<file path="config.mk">
export PLATFORM = asap7
export DESIGN_NAME = dct2d_ctrl
export DESIGN_NICKNAME = d
export VERILOG_FILES = /design/src/rtl/dct_pkg.sv /design/src/rtl/dct_delay_line.sv /design/src/rtl/dct2d_ctrl.sv
export SDC_FILE = /design/constraint.sdc
export NUM_CORES = 1
export LEC_CHECK = 0
export BUFFER_PORTS_ARGS = -buffer_cell BUFx2_ASAP7_75t_R
export CAP_MARGIN = 40
export CORE_AREA = 1.2 1.2 11 8.8
export CORNER = WC
export CTS_BUF_LIST = BUFx4_ASAP7_75t_R BUFx8_ASAP7_75t_R BUFx16f_ASAP7_75t_R
export CTS_CLUSTER_SIZE = 20
export DETAILED_ROUTE_END_ITERATION = 6
export DIE_AREA = 0 0 12.2 10
export PLACE_DENSITY = 0.51
export SYNTH_ARGS = -nofsm -noshare
export SYNTH_HDL_FRONTEND = slang
export SYNTH_HIERARCHICAL = 1
export SYNTH_MINIMUM_KEEP_SIZE = 0
export SYNTH_SLANG_ARGS = --single-unit
</file>
<file path="constraint.sdc">
# times in ps, capacitances in fF
create_clock -name clk -period 570 [get_ports clk]
set_input_delay 114 -clock clk [delete_from_list [all_inputs] [get_ports clk]]
set_output_delay 114 -clock clk [all_outputs]
set_load 1 [all_outputs]
</file>
<file path="src/rtl/dct_pkg.sv">
// dct_pkg: shared types and helpers for the 2D DCT sequencer.
// State encoding, block size codes and the size-to-N mapping.
package dct_pkg;

  localparam int CNT_W = 5;

  typedef enum logic [1:0] {
    ST_IDLE,
    ST_ROW,
    ST_WAIT_T,
    ST_COL
  } state_e;

  localparam logic [1:0] SZ_4  = 2'b00;
  localparam logic [1:0] SZ_8  = 2'b01;
  localparam logic [1:0] SZ_16 = 2'b10;
  localparam logic [1:0] SZ_32 = 2'b11;

  function automatic int unsigned n_of(input logic [1:0] s);
    int unsigned n;
    n = 4;
    unique case (s)
      SZ_4:  n = 4;
      SZ_8:  n = 8;
      SZ_16: n = 16;
      SZ_32: n = 32;
      default: n = 4;
    endcase
    return n;
  endfunction

endpackage

</file>
<file path="src/rtl/dct_delay_line.sv">
// dct_delay_line: fixed-depth shift register with async clear and sync flush.
// pending reports whether bit 0 of any stage is set.
module dct_delay_line #(
  parameter int DEPTH = 1,
  parameter int WIDTH = 1
) (
  input  logic             clk,
  input  logic             rst,
  input  logic             flush,
  input  logic [WIDTH-1:0] d,
  output logic [WIDTH-1:0] q,
  output logic             pending
);

  logic [WIDTH-1:0] sr [DEPTH];

  always_ff @(posedge clk or negedge rst) begin
    if (!rst) begin
      for (int i = 0; i < DEPTH; i++) sr[i] <= '0;
    end else if (flush) begin
      for (int i = 0; i < DEPTH; i++) sr[i] <= '0;
    end else begin
      sr[0] <= d;
      for (int i = 1; i < DEPTH; i++) sr[i] <= sr[i-1];
    end
  end

  assign q = sr[DEPTH-1];

  always_comb begin
    pending = 1'b0;
    for (int i = 0; i < DEPTH; i++) pending = pending | sr[i][0];
  end

endmodule

</file>
<file path="src/rtl/dct2d_ctrl.sv">
// dct2d_ctrl: row/column sequencer for the two-pass 2D DCT datapath.
// Drives stage-1, transpose and stage-2 strobes and tags output columns.
module dct2d_ctrl
  import dct_pkg::*;
#(
  parameter int LAT1  = 1,
  parameter int LAT2  = 1,
  parameter int CNT_W = dct_pkg::CNT_W
) (
  input  logic             clk,
  input  logic             rst,
  input  logic             flush,
  input  logic [1:0]       size,
  input  logic             in_valid,
  output logic             in_ready,
  output logic             load_1dct,
  output logic             load_trans,
  output logic             unload_trans,
  output logic             load_2dct,
  output logic [1:0]       size_q,
  output logic             out_valid,
  output logic [CNT_W-1:0] out_idx,
  output logic             out_last,
  output logic             busy
);

  localparam int OW = CNT_W + 2;

  state_e           state;
  state_e           state_d;
  logic [CNT_W-1:0] row_cnt;
  logic [CNT_W-1:0] trans_cnt;
  logic [CNT_W-1:0] col_cnt;
  logic [CNT_W-1:0] last_q;
  logic             row_end;
  logic             trans_end;
  logic             col_end;
  logic             trans_pend;
  logic             out_pend;
  logic [OW-1:0]    out_d;
  logic [OW-1:0]    out_q;

  assign last_q    = CNT_W'(n_of(size_q) - 1);
  assign row_end   = row_cnt == last_q;
  assign trans_end = load_trans && (trans_cnt == last_q);
  assign col_end   = col_cnt == last_q;

  always_comb begin
    state_d      = state;
    in_ready     = 1'b0;
    unload_trans = 1'b0;
    load_2dct    = 1'b0;
    unique case (state)
      ST_IDLE, ST_ROW: in_ready = rst & ~flush;
      ST_COL: begin
        unload_trans = ~flush;
        load_2dct    = ~flush;
      end
      default: ;
    endcase
    load_1dct = in_valid & in_ready;
    unique case (state)
      ST_IDLE:   if (load_1dct) state_d = ST_ROW;
      ST_ROW:    if (load_1dct && row_end) state_d = ST_WAIT_T;
      ST_WAIT_T: if (trans_end) state_d = ST_COL;
      ST_COL:    if (col_end) state_d = ST_IDLE;
      default:   state_d = ST_IDLE;
    endcase
    if (flush) state_d = ST_IDLE;
  end

  // size_q only moves on the first row of a block, so scaling sees one size per block
  always_ff @(posedge clk or negedge rst) begin
    if (!rst) begin
      state     <= ST_IDLE;
      size_q    <= SZ_32;
      row_cnt   <= '0;
      trans_cnt <= '0;
      col_cnt   <= '0;
    end else if (flush) begin
      state     <= ST_IDLE;
      row_cnt   <= '0;
      trans_cnt <= '0;
      col_cnt   <= '0;
    end else begin
      state <= state_d;
      if (load_1dct) begin
        if (state == ST_IDLE) begin
          size_q  <= size;
          row_cnt <= CNT_W'(1);
        end else begin
          row_cnt <= row_end ? '0 : row_cnt + CNT_W'(1);
        end
      end
      if (load_trans)
        trans_cnt <= trans_end ? '0 : trans_cnt + CNT_W'(1);
      if (load_2dct)
        col_cnt <= col_end ? '0 : col_cnt + CNT_W'(1);
    end
  end

  dct_delay_line #(
    .DEPTH(LAT1),
    .WIDTH(1)
  ) u_trans (
    .clk     (clk),
    .rst     (rst),
    .flush   (flush),
    .d       (load_1dct),
    .q       (load_trans),
    .pending (trans_pend)
  );

  // last travels with the column so a new block's size cannot retag it
  assign out_d = {load_2dct & col_end, col_cnt, load_2dct};

  dct_delay_line #(
    .DEPTH(LAT2),
    .WIDTH(OW)
  ) u_out (
    .clk     (clk),
    .rst     (rst),
    .flush   (flush),
    .d       (out_d),
    .q       (out_q),
    .pending (out_pend)
  );

  assign out_valid = out_q[0];
  assign out_idx   = out_q[CNT_W:1];
  assign out_last  = out_q[OW-1];
  assign busy      = (state != ST_IDLE) | trans_pend | out_pend;

endmodule
</file>
<file path="asap7_excerpts/config.mk">
# Excerpt of asap7/config.mk
# The design's config.mk overrides what is set with ?=.
export DONT_USE_CELLS          = *x1p*_ASAP7* *xp*_ASAP7*
export DONT_USE_CELLS          += SDF* ICG*
export IO_PLACER_H             ?= M4
export IO_PLACER_V             ?= M5
export MIN_ROUTING_LAYER       ?= M2
export MIN_CLK_ROUTING_LAYER   ?= M4
export MAX_ROUTING_LAYER       ?= M7
</file>
<file path="asap7_excerpts/tech.lef">
# Excerpt of asap7/lef/asap7_tech_1x_201209.lef
LAYER M2
  TYPE ROUTING ;
  DIRECTION HORIZONTAL ;
  WIDTH 0.018 ;
  PITCH 0.045 0.036 ;
END M2
LAYER M3
  TYPE ROUTING ;
  DIRECTION VERTICAL ;
  PITCH 0.036 ;
  WIDTH 0.018 ;
END M3
LAYER M4
  TYPE ROUTING ;
  DIRECTION HORIZONTAL ;
  PITCH 0.048 ;
  WIDTH 0.024 ;
END M4
LAYER M5
  TYPE ROUTING ;
  DIRECTION VERTICAL ;
  PITCH 0.048 ;
  WIDTH 0.024 ;
END M5
LAYER M6
  TYPE ROUTING ;
  DIRECTION HORIZONTAL ;
  PITCH 0.064 ;
  WIDTH 0.032 ;
END M6
LAYER M7
  TYPE ROUTING ;
  DIRECTION VERTICAL ;
  PITCH 0.064 ;
  WIDTH 0.032 ;
  TYPE ROUTING ;
  DIRECTION VERTICAL ;
END M7
# Excerpt of asap7/lef/asap7sc7p5t_28_R_1x_220121a.lef
SITE asap7sc7p5t
  CLASS CORE ;
  SIZE 0.054 BY 0.270 ;
END asap7sc7p5t
</file>
<file path="asap7_excerpts/setRC.tcl">
# Excerpt of asap7/setRC.tcl
# kohm/um and fF/um, for estimates until the routed wires are extracted.
set_layer_rc -layer M2 -resistance 4.62311E-02 -capacitance 1.84542E-01
set_layer_rc -layer M3 -resistance 3.63251E-02 -capacitance 1.53955E-01
set_layer_rc -layer M4 -resistance 2.03083E-02 -capacitance 1.89434E-01
set_layer_rc -layer M5 -resistance 1.93005E-02 -capacitance 1.71593E-01
set_layer_rc -layer M6 -resistance 1.18619E-02 -capacitance 1.76146E-01
set_layer_rc -layer M7 -resistance 1.25311E-02 -capacitance 1.47030E-01
set_wire_rc -signal -resistance 3.23151E-02 -capacitance 1.73323E-01
set_wire_rc -clock -resistance 5.13971E-02 -capacitance 1.44549E-01
</file>
<file path="asap7_excerpts/cells.lib">
/* Parts of the Liberty data used for synthesis and timing (excerpt, values as in the source). It
   holds, for a selection of cell families, the type with the most instances after synthesis (run
   1). Some cells of the worst setup path after synthesis (run 1) are included. Some of that path's
   arcs have their delay table, with only the index points near the path's slews and loads. Where
   several tables fit an arc's edges, the slowest sets its delay; tables that set no delay on this
   path are left out. Units and nominal conditions, the same in each file, are given once. Other
   cells, attributes and tables are omitted. */
/* asap7/lib/NLDM/asap7sc7p5t_AO_RVT_SS_nldm_211120.lib.gz */
library (asap7sc7p5t_AO_RVT_SS_nldm_211120) {
  delay_model : table_lookup;
  capacitive_load_unit (1,ff);
  leakage_power_unit : "1pW";
  time_unit : "1ps";
  voltage_unit : "1V";
  nom_temperature : 100;
  nom_voltage : 0.63;
  operating_conditions (PVT_0P63V_100C) {
    process : 1;
    temperature : 100;
    voltage : 0.63;
  }
  cell (AO21x1_ASAP7_75t_R) {
    area : 0.08748;
    leakage_power () {
      value : 1595.57;
    }
    pin (Y) {
      direction : output;
      function : "(A1 * A2) + (B)";
      max_capacitance : 46.08;
    }
    pin (A1) {
      direction : input;
      capacitance : 0.514506;
    }
    pin (A2) {
      direction : input;
      capacitance : 0.528252;
    }
    pin (B) {
      direction : input;
      capacitance : 0.529141;
    }
  }
}
/* asap7/lib/NLDM/asap7sc7p5t_INVBUF_RVT_SS_nldm_220122.lib.gz */
library (asap7sc7p5t_INVBUF_RVT_SS_nldm_211120) {
  cell (INVx1_ASAP7_75t_R) {
    area : 0.04374;
    leakage_power () {
      value : 707.158;
    }
    pin (Y) {
      direction : output;
      function : "!A";
      max_capacitance : 46.08;
    }
    pin (A) {
      direction : input;
      capacitance : 0.578766;
    }
  }
}
/* asap7/lib/NLDM/asap7sc7p5t_OA_RVT_SS_nldm_211120.lib.gz */
library (asap7sc7p5t_OA_RVT_SS_nldm_211120) {
  lu_table_template (delay_template_7x7_x1) {
    variable_1 : input_net_transition;
    variable_2 : total_output_net_capacitance;
  }
  cell (OA21x2_ASAP7_75t_R) {
    area : 0.10206;
    pin (Y) {
      direction : output;
      function : "(A1 * B) + (A2 * B)";
      max_capacitance : 92.16;
      timing () {
        related_pin : "A2";
        timing_sense : positive_unate;
        timing_type : combinational;
        cell_fall (delay_template_7x7_x1) {
          index_1 ("20, 40, 80");
          index_2 ("1.44, 2.88, 5.76");
          values ( \
            "40.2472, 45.5464, 54.2292", \
            "46.4492, 51.7218, 60.1648", \
            "56.8295, 62.3002, 71.2346" \
          );
        }
      }
    }
    pin (A1) {
      direction : input;
      capacitance : 0.513005;
    }
    pin (A2) {
      direction : input;
      capacitance : 0.542924;
    }
    pin (B) {
      direction : input;
      capacitance : 0.531608;
    }
  }
  cell (OA31x2_ASAP7_75t_R) {
    area : 0.2187;
    pin (Y) {
      direction : output;
      function : "(A1 * B1) + (A2 * B1) + (A3 * B1)";
      max_capacitance : 92.16;
      timing () {
        related_pin : "B1";
        timing_sense : positive_unate;
        timing_type : combinational;
        when : "(A1 * !A2 * !A3)";
        cell_fall (delay_template_7x7_x1) {
          index_1 ("20, 40");
          index_2 ("1.44, 2.88, 5.76");
          values ( \
            "45.6866, 51.8657, 61.5282", \
            "53.2874, 59.4536, 69.1139" \
          );
        }
      }
    }
    pin (A1) {
      direction : input;
      capacitance : 0.82115;
    }
    pin (A2) {
      direction : input;
      capacitance : 0.825409;
    }
    pin (A3) {
      direction : input;
      capacitance : 1.00409;
    }
    pin (B1) {
      direction : input;
      capacitance : 0.466158;
    }
  }
  cell (OAI21x1_ASAP7_75t_R) {
    area : 0.11664;
    pin (Y) {
      direction : output;
      function : "(!A1 * !A2) + (!B)";
      max_capacitance : 46.08;
      timing () {
        related_pin : "B";
        timing_sense : negative_unate;
        timing_type : combinational;
        when : "(!A1 * A2)";
        cell_rise (delay_template_7x7_x1) {
          index_1 ("20, 40, 80");
          index_2 ("0.72, 1.44");
          values ( \
            "13.127, 16.0985", \
            "17.3281, 21.4782", \
            "22.5273, 28.4069" \
          );
        }
      }
    }
    pin (A1) {
      direction : input;
      capacitance : 1.02824;
    }
    pin (A2) {
      direction : input;
      capacitance : 0.874367;
    }
    pin (B) {
      direction : input;
      capacitance : 1.16756;
    }
  }
}
/* asap7/lib/NLDM/asap7sc7p5t_SEQ_RVT_SS_nldm_220123.lib */
library (asap7sc7p5t_SEQ_RVT_SS_nldm_220123) {
  lu_table_template (delay_template_7x7) {
    variable_1 : input_net_transition;
    variable_2 : total_output_net_capacitance;
  }
  cell (DFFASRHQNx1_ASAP7_75t_R) {
    area : 0.37908;
    leakage_power () {
      value : 4004.39;
    }
    pin (QN) {
      direction : output;
      function : "IQN";
      max_capacitance : 46.08;
      timing () {
        related_pin : "CLK";
        timing_sense : non_unate;
        timing_type : rising_edge;
        cell_fall (delay_template_7x7) {
          index_1 ("5, 10");
          index_2 ("1.44, 2.88, 5.76");
          values ( \
            "89.6984, 103.894, 124.444", \
            "91.5516, 105.75, 126.286" \
          );
        }
      }
    }
    pin (CLK) {
      direction : input;
      capacitance : 0.433982;
    }
    pin (D) {
      direction : input;
      capacitance : 0.527811;
    }
    pin (RESETN) {
      direction : input;
      capacitance : 0.704025;
    }
    pin (SETN) {
      direction : input;
      capacitance : 1.02641;
    }
    ff (IQN,IQNN) {
      clear : "!SETN";
      clocked_on : "CLK";
      next_state : "!D";
      preset : "!RESETN";
    }
  }
}
/* asap7/lib/NLDM/asap7sc7p5t_SIMPLE_RVT_SS_nldm_211120.lib.gz */
library (asap7sc7p5t_SIMPLE_RVT_SS_nldm_211120) {
  lu_table_template (delay_template_7x7_x1) {
    variable_1 : input_net_transition;
    variable_2 : total_output_net_capacitance;
  }
  cell (AND2x2_ASAP7_75t_R) {
    area : 0.08748;
    leakage_power () {
      value : 2258.46;
    }
    pin (Y) {
      direction : output;
      function : "(A * B)";
      max_capacitance : 92.16;
    }
    pin (A) {
      direction : input;
      capacitance : 0.447496;
    }
    pin (B) {
      direction : input;
      capacitance : 0.490388;
    }
  }
  cell (OR3x1_ASAP7_75t_R) {
    area : 0.08748;
    leakage_power () {
      value : 1201.74;
    }
    pin (Y) {
      direction : output;
      function : "(A) + (B) + (C)";
      max_capacitance : 46.08;
    }
    pin (A) {
      direction : input;
      capacitance : 0.549179;
    }
    pin (B) {
      direction : input;
      capacitance : 0.510903;
    }
    pin (C) {
      direction : input;
      capacitance : 0.511424;
    }
  }
  cell (OR5x1_ASAP7_75t_R) {
    area : 0.11664;
    pin (Y) {
      direction : output;
      function : "(A) + (B) + (C) + (D) + (E)";
      max_capacitance : 46.08;
      timing () {
        related_pin : "C";
        timing_sense : positive_unate;
        timing_type : combinational;
        cell_fall (delay_template_7x7_x1) {
          index_1 ("20, 40, 80");
          index_2 ("0.72, 1.44");
          values ( \
            "70.1291, 77.1945", \
            "73.5133, 80.5999", \
            "80.0134, 87.1486" \
          );
        }
      }
      timing () {
        related_pin : "E";
        timing_sense : positive_unate;
        timing_type : combinational;
        cell_fall (delay_template_7x7_x1) {
          index_1 ("10, 20");
          index_2 ("0.72, 1.44");
          values ( \
            "71.802, 78.8959", \
            "73.7134, 80.7947" \
          );
        }
      }
    }
    pin (A) {
      direction : input;
      capacitance : 0.483058;
    }
    pin (B) {
      direction : input;
      capacitance : 0.434739;
    }
    pin (C) {
      direction : input;
      capacitance : 0.433194;
    }
    pin (D) {
      direction : input;
      capacitance : 0.434474;
    }
    pin (E) {
      direction : input;
      capacitance : 0.47167;
    }
  }
}
</file>
* Word level (Yosys, flattened, before mapping)
Cells that the tools add are included.
** Storage, ports and cells
- Word-level logic and storage cells :: 62
- Bits in registers :: 27
- Input bits :: 6
- Output and inout bits :: 15
** Cells by class
- Muxes and demuxes :: 21
- Equal/unequal tests :: 13
- Reduce and logical (&&, ||, !) cells :: 11
- Add/subtract/negate cells :: 4
- Bitwise gates (word level) :: 6
** Operators by type and width (count)
- $mux 5 :: 10
- $pmux 5 s4 :: 1
- $add 5x1->5 const B :: 3
- $eq 5x5->1 :: 3
- $mux 2 :: 5
- $ne 3x3->1 const B :: 3
- $eq 2x2->1 const B :: 4
- $pmux 2 s4 :: 1
- $reduce_bool 2->1 :: 4
- $mux 7 :: 1
- $sub 5x1->5 const B :: 1
- $eq 2x1->1 const B :: 2
- $logic_not 2->1 :: 2
- $reduce_and 4->1 :: 1
- $and 1x1->1 :: 3
- $mux 1 :: 3
- $ne 3x2->1 const B :: 1
- $reduce_and 3->1 :: 1
- $logic_and 1x1->1 :: 2
- $or 1x1->1 :: 2
- $reduce_or 2->1 :: 1
- $not 1->1 :: 1

* Depth between registers and ports, before layout
Gate-level depths: netlist (run 1).
- Depth after elaboration :: 8
- Mapped depth :: 7
- Mapped depth without buffers :: 6

* By module
Netlist (run 1), hierarchy kept.
** By module, submodules not included
- dct2d_ctrl :: instances 1, cells an instance 143, sequential area each 7.203 um2, area an instance 19.012 um2
- dct_delay_line (u_out) :: instances 1, cells an instance 24, sequential area each 2.654 um2, area an instance 3.762 um2
- dct_delay_line (u_trans) :: instances 1, cells an instance 6, sequential area each 0.379 um2, area an instance 0.744 um2

* Worst setup path before layout (run 1)
Ideal clock, no wire load.
- Path kind :: reg-to-reg
- Start :: register col_cnt[2]
- End :: register state[1]
- Data required time :: 532.1 ps
- Arrival :: 369.6 ps
- Cell stages (with the launch flop) :: 6
- Clock period less this slack :: 407.5 ps
- Path buffers :: 0
- Path slack :: 162.5 ps
- Setup time :: 37.9 ps
- Cell sequence :: DFFASRHQNx1 > OR5x1 > OA31x2 > OA21x2 > OR5x1 > OAI21x1
** On the way
- Word-level cells in the longest chain between the ends :: 3
** RTL lines
- start: declaration :: RTL line dct2d_ctrl.sv:33 : logic [CNT_W-1:0] col_cnt;
- start signal: assignment :: RTL line dct2d_ctrl.sv:98 : col_cnt <= col_end ? '0 : col_cnt + CNT_W'(1);
- $eq 5x5->1 :: RTL line dct2d_ctrl.sv:46 : assign col_end = col_cnt == last_q;
- $ne 3x3->1 (no line)
- $reduce_and 4->1 (no line)
- end signal: assignment :: RTL line dct2d_ctrl.sv:86 : state <= state_d;
- end: declaration :: RTL line dct2d_ctrl.sv:29 : state_e state;
Every way passes these cells.
A chain may end at the register's enable or synchronous reset.

* Worst setup path after layout (run 1)
- Start :: register state[1]
- End :: output busy
** On the way
- Word-level cells in the longest chain between the ends :: 3
** RTL lines
- $reduce_bool 2->1 :: RTL line dct2d_ctrl.sv:132 : assign busy = (state != ST_IDLE) | trans_pend | out_pend;
- $or 1x1->1 (2 in series) :: RTL line dct2d_ctrl.sv:132
- end: declaration :: RTL line dct2d_ctrl.sv:24 : output logic busy
Every way passes these cells.

* Use of the excerpt's cells after synthesis (run 1)
** Instances and area
- DFFASRHQNx1 :: count 27, total area 10.235 um2
- INVx1 :: count 25, total area 1.094 um2
- AND2x2 :: count 14, total area 1.225 um2
- AO21x1 :: count 10, total area 0.875 um2
- OR3x1 :: count 9, total area 0.787 um2
- OA21x2 :: count 6, total area 0.612 um2
- OAI21x1 :: count 5, total area 0.583 um2
- OR5x1 :: count 4, total area 0.467 um2
- OA31x2 :: count 1, total area 0.219 um2
- other types (20) :: count 72, total area 7.421 um2
- all cells :: count 173, total area 23.518 um2

* Cell delays on the worst setup path before layout (run 1)
Ideal clock, no wire load.
** Start of the path
- Path kind :: reg-to-reg
- Launch clock arrival :: 0.0 ps
** Arc by arc
- DFFASRHQNx1 :: pins CLK->QN, transitions rise->fall, input transition 0.0 ps, fanout 7, load 4.43 fF, arc delay 113.1 ps, output arrival 113.1 ps
- OR5x1 :: pins C->Y, transitions fall->fall, input transition 74.6 ps, fanout 1, load 0.46 fF, arc delay 76.6 ps, output arrival 189.6 ps
- OA31x2 :: pins B1->Y, transitions fall->fall, input transition 23.8 ps, fanout 3, load 1.89 fF, arc delay 49.0 ps, output arrival 238.7 ps
- OA21x2 :: pins A2->Y, transitions fall->fall, input transition 22.8 ps, fanout 2, load 0.92 fF, arc delay 39.2 ps, output arrival 277.9 ps
- OR5x1 :: pins E->Y, transitions fall->fall, input transition 15.3 ps, fanout 1, load 1.17 fF, arc delay 77.2 ps, output arrival 355.1 ps
- OAI21x1 :: pins B->Y, transitions fall->rise, input transition 31.2 ps, fanout 1, load 0.53 fF, arc delay 14.5 ps, output arrival 369.6 ps
** End of the path
- Arrival :: 369.6 ps
- Data required time :: 532.1 ps
- Path slack :: 162.5 ps

==> results of run 1 <==
## worst max-delay path, cell delays in order, from the launching register on
cell and delay, ps:
DFFASRHQNx1 102, BUFx2 59, NAND2x1 53, OR3x1 38, BUFx2 27
## synthesized netlist by cell type
| cell type | number |
|---|---|
| DFFASRHQNx1 | 27 |
| INVx1 | 25 |
| AND2x2 | 14 |
| AO21x1 | 10 |
| OR3x1 | 9 |
| BUFx2 | 8 |
| NAND2x1 | 8 |
| NOR2x1 | 8 |
| XNOR2x2 | 8 |
| AND3x1 | 7 |
| OA21x2 | 6 |
| OAI21x1 | 5 |
| OA211x2 | 4 |
| OR2x2 | 4 |
| OR5x1 | 4 |
| XOR2x2 | 4 |
| AND4x1 | 3 |
| BUFx3 | 3 |
| INVx2 | 3 |
| TIEHIx1 | 3 |
| AO221x1 | 2 |
| AND2x4 | 1 |
| AOI211x1 | 1 |
| BUFx6f | 1 |
| INVx3 | 1 |
| OA31x2 | 1 |
| OAI22x1 | 1 |
| OR4x1 | 1 |
| OR5x2 | 1 |
## power by group through the flow
stage / sequential [µW] / combinational, µW / clock, µW
after floorplan: 29.1 / 20.3 / 0
after global placement: 32.0 / 20.4 / 0
after detailed placement: 32.1 / 20.4 / 0
after CTS: 31.2 / 20.5 / 23.5
after global routing: 31.4 / 21.7 / 24.6
final: 31.2 / 20.3 / 22.8
## state kept, by name, indices dropped and copies added, names as in the netlist
| name | cells |
|---|---|
| state | 2 |
| u_out/q | 7 |
| u_trans/pending | 1 |
| trans_cnt | 5 |
| size_q | 2 |
| col_cnt | 5 |
| row_cnt | 5 |
## layout make-up
type	instances	area (µm²)
Clock buffer	3	0.306
Tie cell	27	1.18
Multi-Input combinational cell	102	10.8
Clock inverter	1	0.0875
Timing Repair Buffer	23	1.68
Fill cell	381	43.6
Inverter	29	1.34
Tap cell	54	1.57
Sequential cell	27	10.2
## per-layer routing
layer  track usage [%]  up-vias  share of wire (%)
M6                   0        0                  0
M3                7.46       69                 42
M7                   0        -                  0
M4                1.92       16                9.1
M5                1.13        0                2.3
M1                   -      605                  -
M2                11.7      833                 46
## kinds of logic (layout without fill, tap and decap cells)
logic type      count (synthesis)  count (layout)
simple gates                   60              60
buf+inv                        41              56
compound gates                 30              30
flops                          27              27
xor+xnor                       12              12
other cells                     3              27
## through the flow
stage	std cells	total power, µW	instance area [µm²]	worst slack [ps]	hold WS, ps
CTS	266	75.2	27.2	94.5	73.0
global placement	262	52.4	26.8	94.7	102
global route	266	77.8	27.2	77.0	73.2
floorplan	197	49.4	24.6	163	71.2
detailed placement	262	52.5	26.8	87.3	100
finish	266	74.2	27.2	95.4	75.4
## worst max-delay path by stage
stage,startpoint,cells after the start,end
2_1_floorplan,col_cnt[2]$_DFFE_PN0P_,5,state[1]$_DFFE_PN0P_
3_3_place_gp,flush,6,col_cnt[3]$_DFFE_PN0P_
3_5_place_dp,flush,6,col_cnt[3]$_DFFE_PN0P_
4_1_cts,state[1]$_DFFE_PN0P_,4,busy
5_1_grt,state[1]$_DFFE_PN0P_,4,busy
6_report,state[1]$_DFFE_PN0P_,4,busy
==> flow_summary_export.csv, run 1 <==
group,metric,value,unit
routing,drt_iter0_markers,41,
critical_path,rr_endpoint,"state[1]$_DFFE_PN0P_",
power_and_ir_drop,seq_power_share,42.0,%
synthesis,synth_seq_cells,27,
critical_path,r2r_cells,5,
timing,fin_skew,4.68,ps
floorplanning,die-area,122,µm²
synthesis,synthSimpleGateAreaFrac,23.5,%
critical_path,path_max_fanout,11,
clocking,clk-insertion-delay-late,80,ps
critical_path,critPathLaunchType,"register",
global_routing,grt_util_all_layers,4.52,%
global_routing,grt_pass1_vias,1361,
timing,post-route-period-util,83.3,%
clocking,h-tree-depth,1,
clocking,root_buffer,"BUFx4",
power_and_ir_drop,switching_share,37.8,%
power_and_ir_drop,clockPowerShare,30.7,%
timing,max_freq,2110,MHz
critical_path,cp-end-kind,"output port",
clocking,postCtsHoldBufs,0,
timing,worstMarginPinSlew,193,ps
synthesis,yosys-top-cells-area,"DFFASRHQNx1, XNOR2x2, AND2x2",
synthesis,ys_seq_area_share,43.5,%
hold_path,min_to,"size_q[0]$_DFFE_PN1P_",
timing,rsz0062_at_grt,"false",
timing,setup-tns-final,0,ps
timing,drv_slew,0,
global_routing,overflow,0,
power_and_ir_drop,p_leak,0.283,µW
synthesis,synth_comb_area_leader,"simple AND/OR/NAND/NOR gates",
layout,drive_gt1_share,34.9,%
synthesis,yosysUniqueCellTypes,29,
routing,firstDrtPassIters,2,
place,post-dp-hpwl,331,µm
floorplanning,initial_core_util,33.2,%
timing,period_minus_slack,475,ps
synthesis,synth_area_leader_cell,"DFFASRHQNx1",
power_and_ir_drop,p_sw,28.0,µW
floorplanning,die_h,10,µm
hold_path,hold_depth,3,
routing,vias,1523,
routing,wirelength,427,µm
floorplanning,ios,21,
routing,wl_m3,181,µm
power_and_ir_drop,comb_power_share,27.4,%
synthesis,synth_compound_area_share,14.3,%
routing,wl_per_cell,1.61,µm
power_and_ir_drop,internal_power,45.9,µW
global_routing,grt_pass1_wl,695,µm
synthesis,synth_area,23.5,µm²
place,io_buffers,20,
outcome,status,"completed",
synthesis,syn_inst,173,
layout,layout_common_cells,"DFFASRHQNx1, TIEHIx1, INVx1",
global_routing,grt_max_degree,29,
routing,wl_m4,39,µm
routing,wl_m2,196,µm
timing,max-slew-margin-rel,39.8,%
synthesis,synth-xor-area-share,8.18,%
critical_path,cp.required,456,ps
critical_path,crit-reg2reg-launch,"size_q[1]$_DFFE_PN1P_",
layout,fin_nets,219,
floorplanning,rows,27,
job,drv_cap,0,
synthesis,synth_area_per_cell,0.136,µm²
synthesis,synthAdderAreaFrac,0,%
hold_path,worstHoldPathType,"input pin to register",
synthesis,synth_top_area_share,43.5,%
critical_path,rrSetupSlack,121,ps
hold_path,hp-start,"size[0]",
layout,insertedDiodeCount,0,
layout,area_growth_syn_to_layout,15.7,%
synthesis,yosysWarnings,34,
routing,drc,0,
clocking,cts_setup_buffers,0,
floorplanning,fp.dieW,12.2,µm
critical_path,worst_ep_arrival_time,361,ps
clocking,numCtsBuffers,3,
critical_path,path_class,"register to output port",
routing,via_per_inst,5.73,
clocking,cts_tree,"built",
layout,fin_util,38.4,%
routing,postRouteAntennaNets,0,
clocking,cts-resized-gates,0,
floorplanning,core_area,70.9,µm²
place,routabilityCongestion,0.539,
clocking,cts_buffer_depth,2,
timing,hold_viol,0,
power_and_ir_drop,power-per-cell-area,2730,mW/mm²
timing,setup_viol,0,
clocking,clock_sinks,27,
power_and_ir_drop,ir_drop,0.870,mV
clocking,path_clk_slew,46,ps
(Power assumes the default switching activity.)
==> inputs of run 2 (changes only) <==
--- a/config.mk
+++ b/config.mk
@@ -13,7 +13,7 @@
 export CTS_CLUSTER_SIZE = 20
 export DETAILED_ROUTE_END_ITERATION = 6
 export DIE_AREA = 0 0 12.2 10
-export PLACE_DENSITY = 0.51
+export PLACE_DENSITY = 0.53
 export SYNTH_ARGS = -nofsm -noshare
 export SYNTH_HDL_FRONTEND = slang
 export SYNTH_HIERARCHICAL = 1
==> constraint.sdc (replaced) <==
# times in ps, capacitances in fF
create_clock -name clk -period 407 [get_ports clk]
set_input_delay 81.4 -clock clk [delete_from_list [all_inputs] [get_ports clk]]
set_output_delay 81.4 -clock clk [all_outputs]
set_load 1 [all_outputs]
==> run 2 against run 1 <==
Net effect: core utilization increased by 3.3 points; clock power increased by 28%; critical path depth unchanged; sequential power increased by 30%; first-iteration DRC count decreased by 9.8%; combinational power increased by 93%; hold slack got worse by 26 ps; sequential share of layout area decreased by 3.0 points; global-route usage increased by 0.10 points; clock skew increased by 1.5 ps; highest routed layer unchanged.
==> flow_summary_export.csv, run 2 (synthesis results as in run 1) <==
group,metric,value,unit
power_and_ir_drop,power.total,109,µW
floorplanning,initial_core_util,33.2,%
clocking,cts_tree,"built",
floorplanning,ios,21,
floorplanning,core_area,70.9,µm²
clocking,clk-insertion-delay-late,80,ps
routing,via_per_inst,5.73,
hold_path,min_to,"u_trans/pending$_DFF_PN0_",
clocking,root_buffer,"BUFx4",
global_routing,overflow,0,
place,pre_cts_slack,-8.48,ps
place,placed_cell_area,27.6,µm²
clocking,path_clk_slew,44,ps
job,drv_cap,0,
hold_path,hold_depth,3,
critical_path,worst_ep_arrival_time,316,ps
global_routing,grt_util_all_layers,4.62,%
layout,insertedDiodeCount,0,
power_and_ir_drop,internal_power,69.8,µW
routing,drt_iter0_markers,37,
critical_path,critPathLaunchType,"register",
routing,wirelength,457,µm
layout,layout_common_cells,"BUFx2, DFFASRHQNx1, TIEHIx1",
clocking,numCtsBuffers,3,
layout,largest_reg_flops,7,
critical_path,crit-reg2reg-launch,"size_q[1]$_DFFE_PN1P_",
critical_path,path_max_fanout,3,
power_and_ir_drop,p_leak,0.334,µW
layout,layoutNonFillerInstCount,290,
timing,rsz0062_at_grt,"true",
clocking,clock_sinks,27,
layout,drive_gt1_share,43.2,%
routing,vias,1663,
outcome,status,"completed",
timing,setup-tns-final,0,ps
timing,post-route-period-util,97.6,%
power_and_ir_drop,switching_share,35.7,%
place,routabilityCongestion,0.549,
power_and_ir_drop,comb_power_share,36.0,%
routing,firstDrtPassIters,2,
timing,max-slew-margin-rel,41.2,%
layout,area_growth_syn_to_layout,25.7,%
floorplanning,die-area,122,µm²
power_and_ir_drop,p_sw,39.0,µW
routing,postRouteAntennaNets,0,
floorplanning,fp.dieW,12.2,µm
place,post-dp-hpwl,345,µm
timing,worstMarginPinSlew,188,ps
floorplanning,die_h,10,µm
critical_path,cp-end-kind,"output port",
global_routing,grt_max_degree,28,
critical_path,cp.required,326,ps
place,io_buffers,20,
floorplanning,rows,27,
place,dp_cells,272,
layout,layout.cells.most_common,"BUFx2",
hold_path,hp-start,"flush",
clocking,postCtsHoldBufs,0,
power_and_ir_drop,seq_power_share,37.3,%
routing,drc,0,
power_and_ir_drop,power-per-cell-area,3690,mW/mm²
global_routing,grt_pass1_vias,1447,
hold_path,worstHoldPathType,"input pin to register",
clocking,cts_buffer_depth,2,
timing,max_freq,2520,MHz
clocking,h-tree-depth,1,
timing,setup_viol,0,
layout,fin_nets,243,
power_and_ir_drop,ir_drop,1.25,mV
timing,fin_skew,6.14,ps
power_and_ir_drop,clockPowerShare,26.7,%
critical_path,rr_endpoint,"u_out/q[6]$_DFF_PN0_",
layout,finalInstanceArea,29.6,µm²
timing,drv_slew,0,
timing,setup_ws,9.64,ps
global_routing,grt_pass1_wl,718,µm
critical_path,path_class,"register to output port",
timing,period_minus_slack,397,ps
timing,hold_viol,0,
routing,wl_per_cell,1.58,µm
critical_path,r2r_cells,6,
critical_path,rrSetupSlack,12,ps
## run 2: cell types whose count changed in the layout (fill, tap and decap cells not counted), sizes merged
cell and delta:
BUF +24
## run 2: power by group through the flow
stage,logic (µW),clock network (µW),registers (µW)
CTS,35.3,30.4,41.1
detailed placement,32.8,0,42.2
floorplan,28.3,0,40.7
finish,39.2,29.2,40.7
global route,41.6,31.9,40.9
global placement,32.7,0,42.1
## run 2: cell type report
class                           instances  area (µm²)
Fill cell                             369        41.3
Multi-Input combinational cell        102        11.0
Sequential cell                        27        10.2
Timing Repair Buffer                   47        3.83
Tap cell                               54        1.57
Inverter                               29        1.37
Tie cell                               27        1.18
Clock buffer                            3       0.306
Clock inverter                          1      0.0583
## run 2: layer usage
metal	track usage (%)	up-vias	routed length, µm
M1	-	653	-
M2	11.8	935	209
M3	8.08	61	204
M4	1.83	14	35
M5	0.857	0	9
M6	0	0	0
M7	0	-	0
## run 2: worst max-delay path: stages (launching register included)
cell and delay (ps):
DFFASRHQNx1 107, INVx2 25, OR3x1 60, INVx2 19, BUFx3 27
## run 2: timing repair
| item | in CTS | in global routing |
|---|---|---|
| pin swaps | 1 | 4 |
| resized for setup | 14 | 4 |
| endpoints found under the setup margin | 5 | 8 |
| endpoints found under the hold margin | 0 | 0 |
| setup buffers | 4 | 11 |
## run 2: worst max path at each step
stage,slack (ps),from,cells past startpoint,to
5_1_grt,-4,state[1]$_DFFE_PN0P_,4,load_1dct
3_5_place_dp,-8,size_q[1]$_DFFE_PN1P_,6,state[1]$_DFFE_PN0P_
4_1_cts,-8,state[1]$_DFFE_PN0P_,4,busy
6_report,10,state[1]$_DFFE_PN0P_,4,load_1dct
2_1_floorplan,3,size_q[1]$_DFFE_PN1P_,6,u_out/q[6]$_DFF_PN0_
3_3_place_gp,-4,size_q[1]$_DFFE_PN1P_,6,state[1]$_DFFE_PN0P_
## run 2: stage by stage
step	utilization (%)	hold slack, ps
after floorplan	-	38.6
after global placement	38.9	101
after detailed placement	38.9	102
after CTS	40.4	47.6
after global routing	41.7	47.3
final	41.7	49.0
==> inputs of run 3 (changes only) <==
--- a/config.mk
+++ b/config.mk
@@ -9,11 +9,10 @@
 export CAP_MARGIN = 40
 export CORE_AREA = 1.2 1.2 11 8.8
 export CORNER = WC
-export CTS_BUF_LIST = BUFx4_ASAP7_75t_R BUFx8_ASAP7_75t_R BUFx16f_ASAP7_75t_R
 export CTS_CLUSTER_SIZE = 20
 export DETAILED_ROUTE_END_ITERATION = 6
 export DIE_AREA = 0 0 12.2 10
-export PLACE_DENSITY = 0.53
+export PLACE_DENSITY = 0.61
 export SYNTH_ARGS = -nofsm -noshare
 export SYNTH_HDL_FRONTEND = slang
 export SYNTH_HIERARCHICAL = 1
==> run 3 against run 2 <==
Net effect: first-iteration DRC count fell by 8.1%; design area up 1.1%; the run now ends with negative setup slack unresolved; combinational power grew 3%; largest cell class unchanged; highest routed layer unchanged; clock power down 9.9%; core utilization grew 0.45 points; sequential share of layout area decreased by 0.37 points; critical path depth rose by 2; count of clock-buffer cells in the layout is the same; non-clock buffer count up 3; critical endpoint is now state[1]$_DFFE_PN0P_.
==> flow_summary_export.csv, run 3 (synthesis results as in run 1) <==
group,metric,value,unit
clocking,cts_tree,"built",
hold_path,min_to,"size_q[0]$_DFFE_PN1P_",
floorplanning,core_area,70.9,µm²
power_and_ir_drop,internal_power,66.4,µW
power_and_ir_drop,comb_power_share,37.4,%
critical_path,worst_ep_arrival_time,474,ps
place,io_buffers,20,
outcome,status,"finished, violations left",
hold_path,hp-start,"size[0]",
layout,layout_common_cells,"BUFx2, DFFASRHQNx1, TIEHIx1",
routing,wl_per_cell,1.54,µm
layout,fin_nets,246,
layout,layout.cells.most_common,"BUFx2",
critical_path,path_cells,"BUFx3 -> OR5x1 -> OA31x2 -> OA21x2 -> OR5x1 -> OAI21x1",
timing,setup-tns-final,-25.2,ps
critical_path,worstPathBufferInverterCount,1,
timing,max-slew-margin-rel,39.7,%
power_and_ir_drop,seq_power_share,38.1,%
power_and_ir_drop,p_sw,40.7,µW
floorplanning,fp.dieW,12.2,µm
timing,post-route-period-util,104,%
global_routing,grt_pass1_vias,1525,
timing,max_freq,2370,MHz
routing,firstDrtPassIters,3,
timing,hold_viol,0,
place,dp_cells,275,
critical_path,rr_endpoint,"state[1]$_DFFE_PN0P_",
clocking,path_clk_slew,71,ps
timing,drv_slew,0,
timing,fin_skew,10.0,ps
timing,whs,40.6,ps
floorplanning,die-area,122,µm²
layout,drive_gt1_share,44.4,%
timing,rsz0062_at_grt,"true",
global_routing,grt_util_all_layers,4.64,%
clocking,postCtsHoldBufs,0,
routing,wirelength,450,µm
critical_path,r2r_cells,6,
timing,worstMarginPinSlew,193,ps
clocking,numCtsBuffers,3,
critical_path,crit-reg2reg-launch,"size_q[1]$_DFFE_PN1P_",
routing,via_per_inst,5.73,
place,routabilityCongestion,0.528,
clocking,root_buffer,"BUFx2",
critical_path,path_class,"register to register",
timing,setup_viol,3,
clocking,h-tree-depth,1,
routing,drt_iter0_markers,34,
floorplanning,ios,21,
hold_path,hold_depth,3,
layout,largest_reg_flops,7,
job,drv_cap,0,
floorplanning,rows,27,
routing,wl_m4,39,µm
floorplanning,initial_core_util,33.2,%
power_and_ir_drop,ir_drop,1.36,mV
routing,wl_m2,210,µm
clocking,clk-insertion-delay-late,79,ps
layout,layoutNonFillerInstCount,293,
clocking,clock_sinks,27,
critical_path,cp.required,460,ps
critical_path,path_max_fanout,3,
layout,area_growth_syn_to_layout,27.0,%
routing,postRouteAntennaNets,0,
place,pre_cts_slack,-9.91,ps
critical_path,cp-end-kind,"register",
power_and_ir_drop,clockPowerShare,24.5,%
layout,insertedDiodeCount,0,
power_and_ir_drop,power-per-cell-area,3600,mW/mm²
layout,fin_util,42.2,%
timing,period_minus_slack,421,ps
routing,drc,0,
power_and_ir_drop,p_leak,0.348,µW
timing,setup_ws,-14.5,ps
power_and_ir_drop,switching_share,37.8,%
global_routing,grt_pass1_wl,730,µm
clocking,cts_buffer_depth,2,
global_routing,overflow,0,
floorplanning,die_h,10,µm
routing,wl_m3,194,µm
global_routing,grt_max_degree,28,
critical_path,critPathLaunchType,"register",
critical_path,slowest_stage,"DFFASRHQNx1",
critical_path,max_stage_delay,109,ps
outcome,violations,"negative setup slack",
hold_path,worstHoldPathType,"input pin to register",
critical_path,rrSetupSlack,-14,ps
critical_path,crit_top_cell,"OR5x1",
routing,vias,1679,
critical_path,crit_family,"simple AND/OR/NAND/NOR gates",
critical_path,critical_path_depth,6,
place,post-dp-hpwl,333,µm
-- run 3: cell types whose count changed in the layout (fill, tap and decap cells not counted) --
| cell | previous run | this run |
|---|---|---|
| INVx4 | 0 | 1 |
| INVx1 | 23 | 22 |
| BUFx3 | 5 | 8 |
| BUFx6f | 2 | 6 |
| BUFx4 | 3 | 0 |
| BUFx12f | 1 | 0 |
-- run 3: repair_timing --
| action | 4_1_cts | 5_1_grt |
|---|---|---|
| setup buffers | 12 | 4 |
| gates cloned | 0 | 0 |
| endpoints found under the setup margin | 7 | 12 |
| gates resized for setup | 11 | 13 |
| pin swaps | 2 | 6 |
-- run 3: worst max-delay path by stage --
| stage | to | from | slack (ps) |
|---|---|---|---|
| global route | state[1]$_DFFE_PN0P_ | size_q[1]$_DFFE_PN1P_ | -23 |
| CTS | state[1]$_DFFE_PN0P_ | size_q[1]$_DFFE_PN1P_ | -11 |
| global placement | state[1]$_DFFE_PN0P_ | size_q[1]$_DFFE_PN1P_ | -1 |
| finish | state[1]$_DFFE_PN0P_ | size_q[1]$_DFFE_PN1P_ | -14 |
| floorplan | u_out/q[6]$_DFF_PN0_ | size_q[1]$_DFFE_PN1P_ | 3 |
| detailed placement | state[1]$_DFFE_PN0P_ | size_q[1]$_DFFE_PN1P_ | -10 |
-- run 3: tightest hold or removal path: cells and delay by family --
family / cells / cell delay (ps)
buffers and inverters: 1 / 23
AND/OR/NAND/NOR: 1 / 23
AO/OA/AOI/OAI: 1 / 27
-- run 3: through the flow --
stage | total power (µW) | instance area [µm²]
final | 107 | 29.9
after detailed placement | 75.2 | 27.8
after CTS | 106 | 29.3
after floorplan | 69.0 | 24.6
after global placement | 75.1 | 27.8
after global routing | 112 | 29.9
-- run 3: power by group through the flow --
stage	clock, µW	combinational, µW	sequential (µW)
after floorplan	0	28.3	40.7
after global placement	0	32.5	42.5
after detailed placement	0	32.6	42.6
after CTS	27.1	37.8	40.9
after global routing	28.8	42.5	41.1
final	26.3	40.2	40.9
-- run 3: layer usage --
layer  track usage, %  vias to the layer above  part of all wire (%)
M7                  0                        -                     0
M6                  0                        0                     0
M5              0.823                        0                   1.3
M4               1.76                       11                   8.7
M3               8.33                       79                    43
M2               11.7                      930                    47
M1                  -                      659                     -
-- run 3: area by class of cell --
| cell class | instances | area (µm²) |
|---|---|---|
| well taps | 54 | 1.57 |
| clock inverters | 1 | 0.0875 |
| clock buffers | 3 | 0.219 |
| flip-flops and latches | 27 | 10.2 |
| fillers | 365 | 41.0 |
| tie cells | 27 | 1.18 |
| multi-input cells | 102 | 11.0 |
| inverters | 29 | 1.39 |
| repair buffers | 50 | 4.20 |
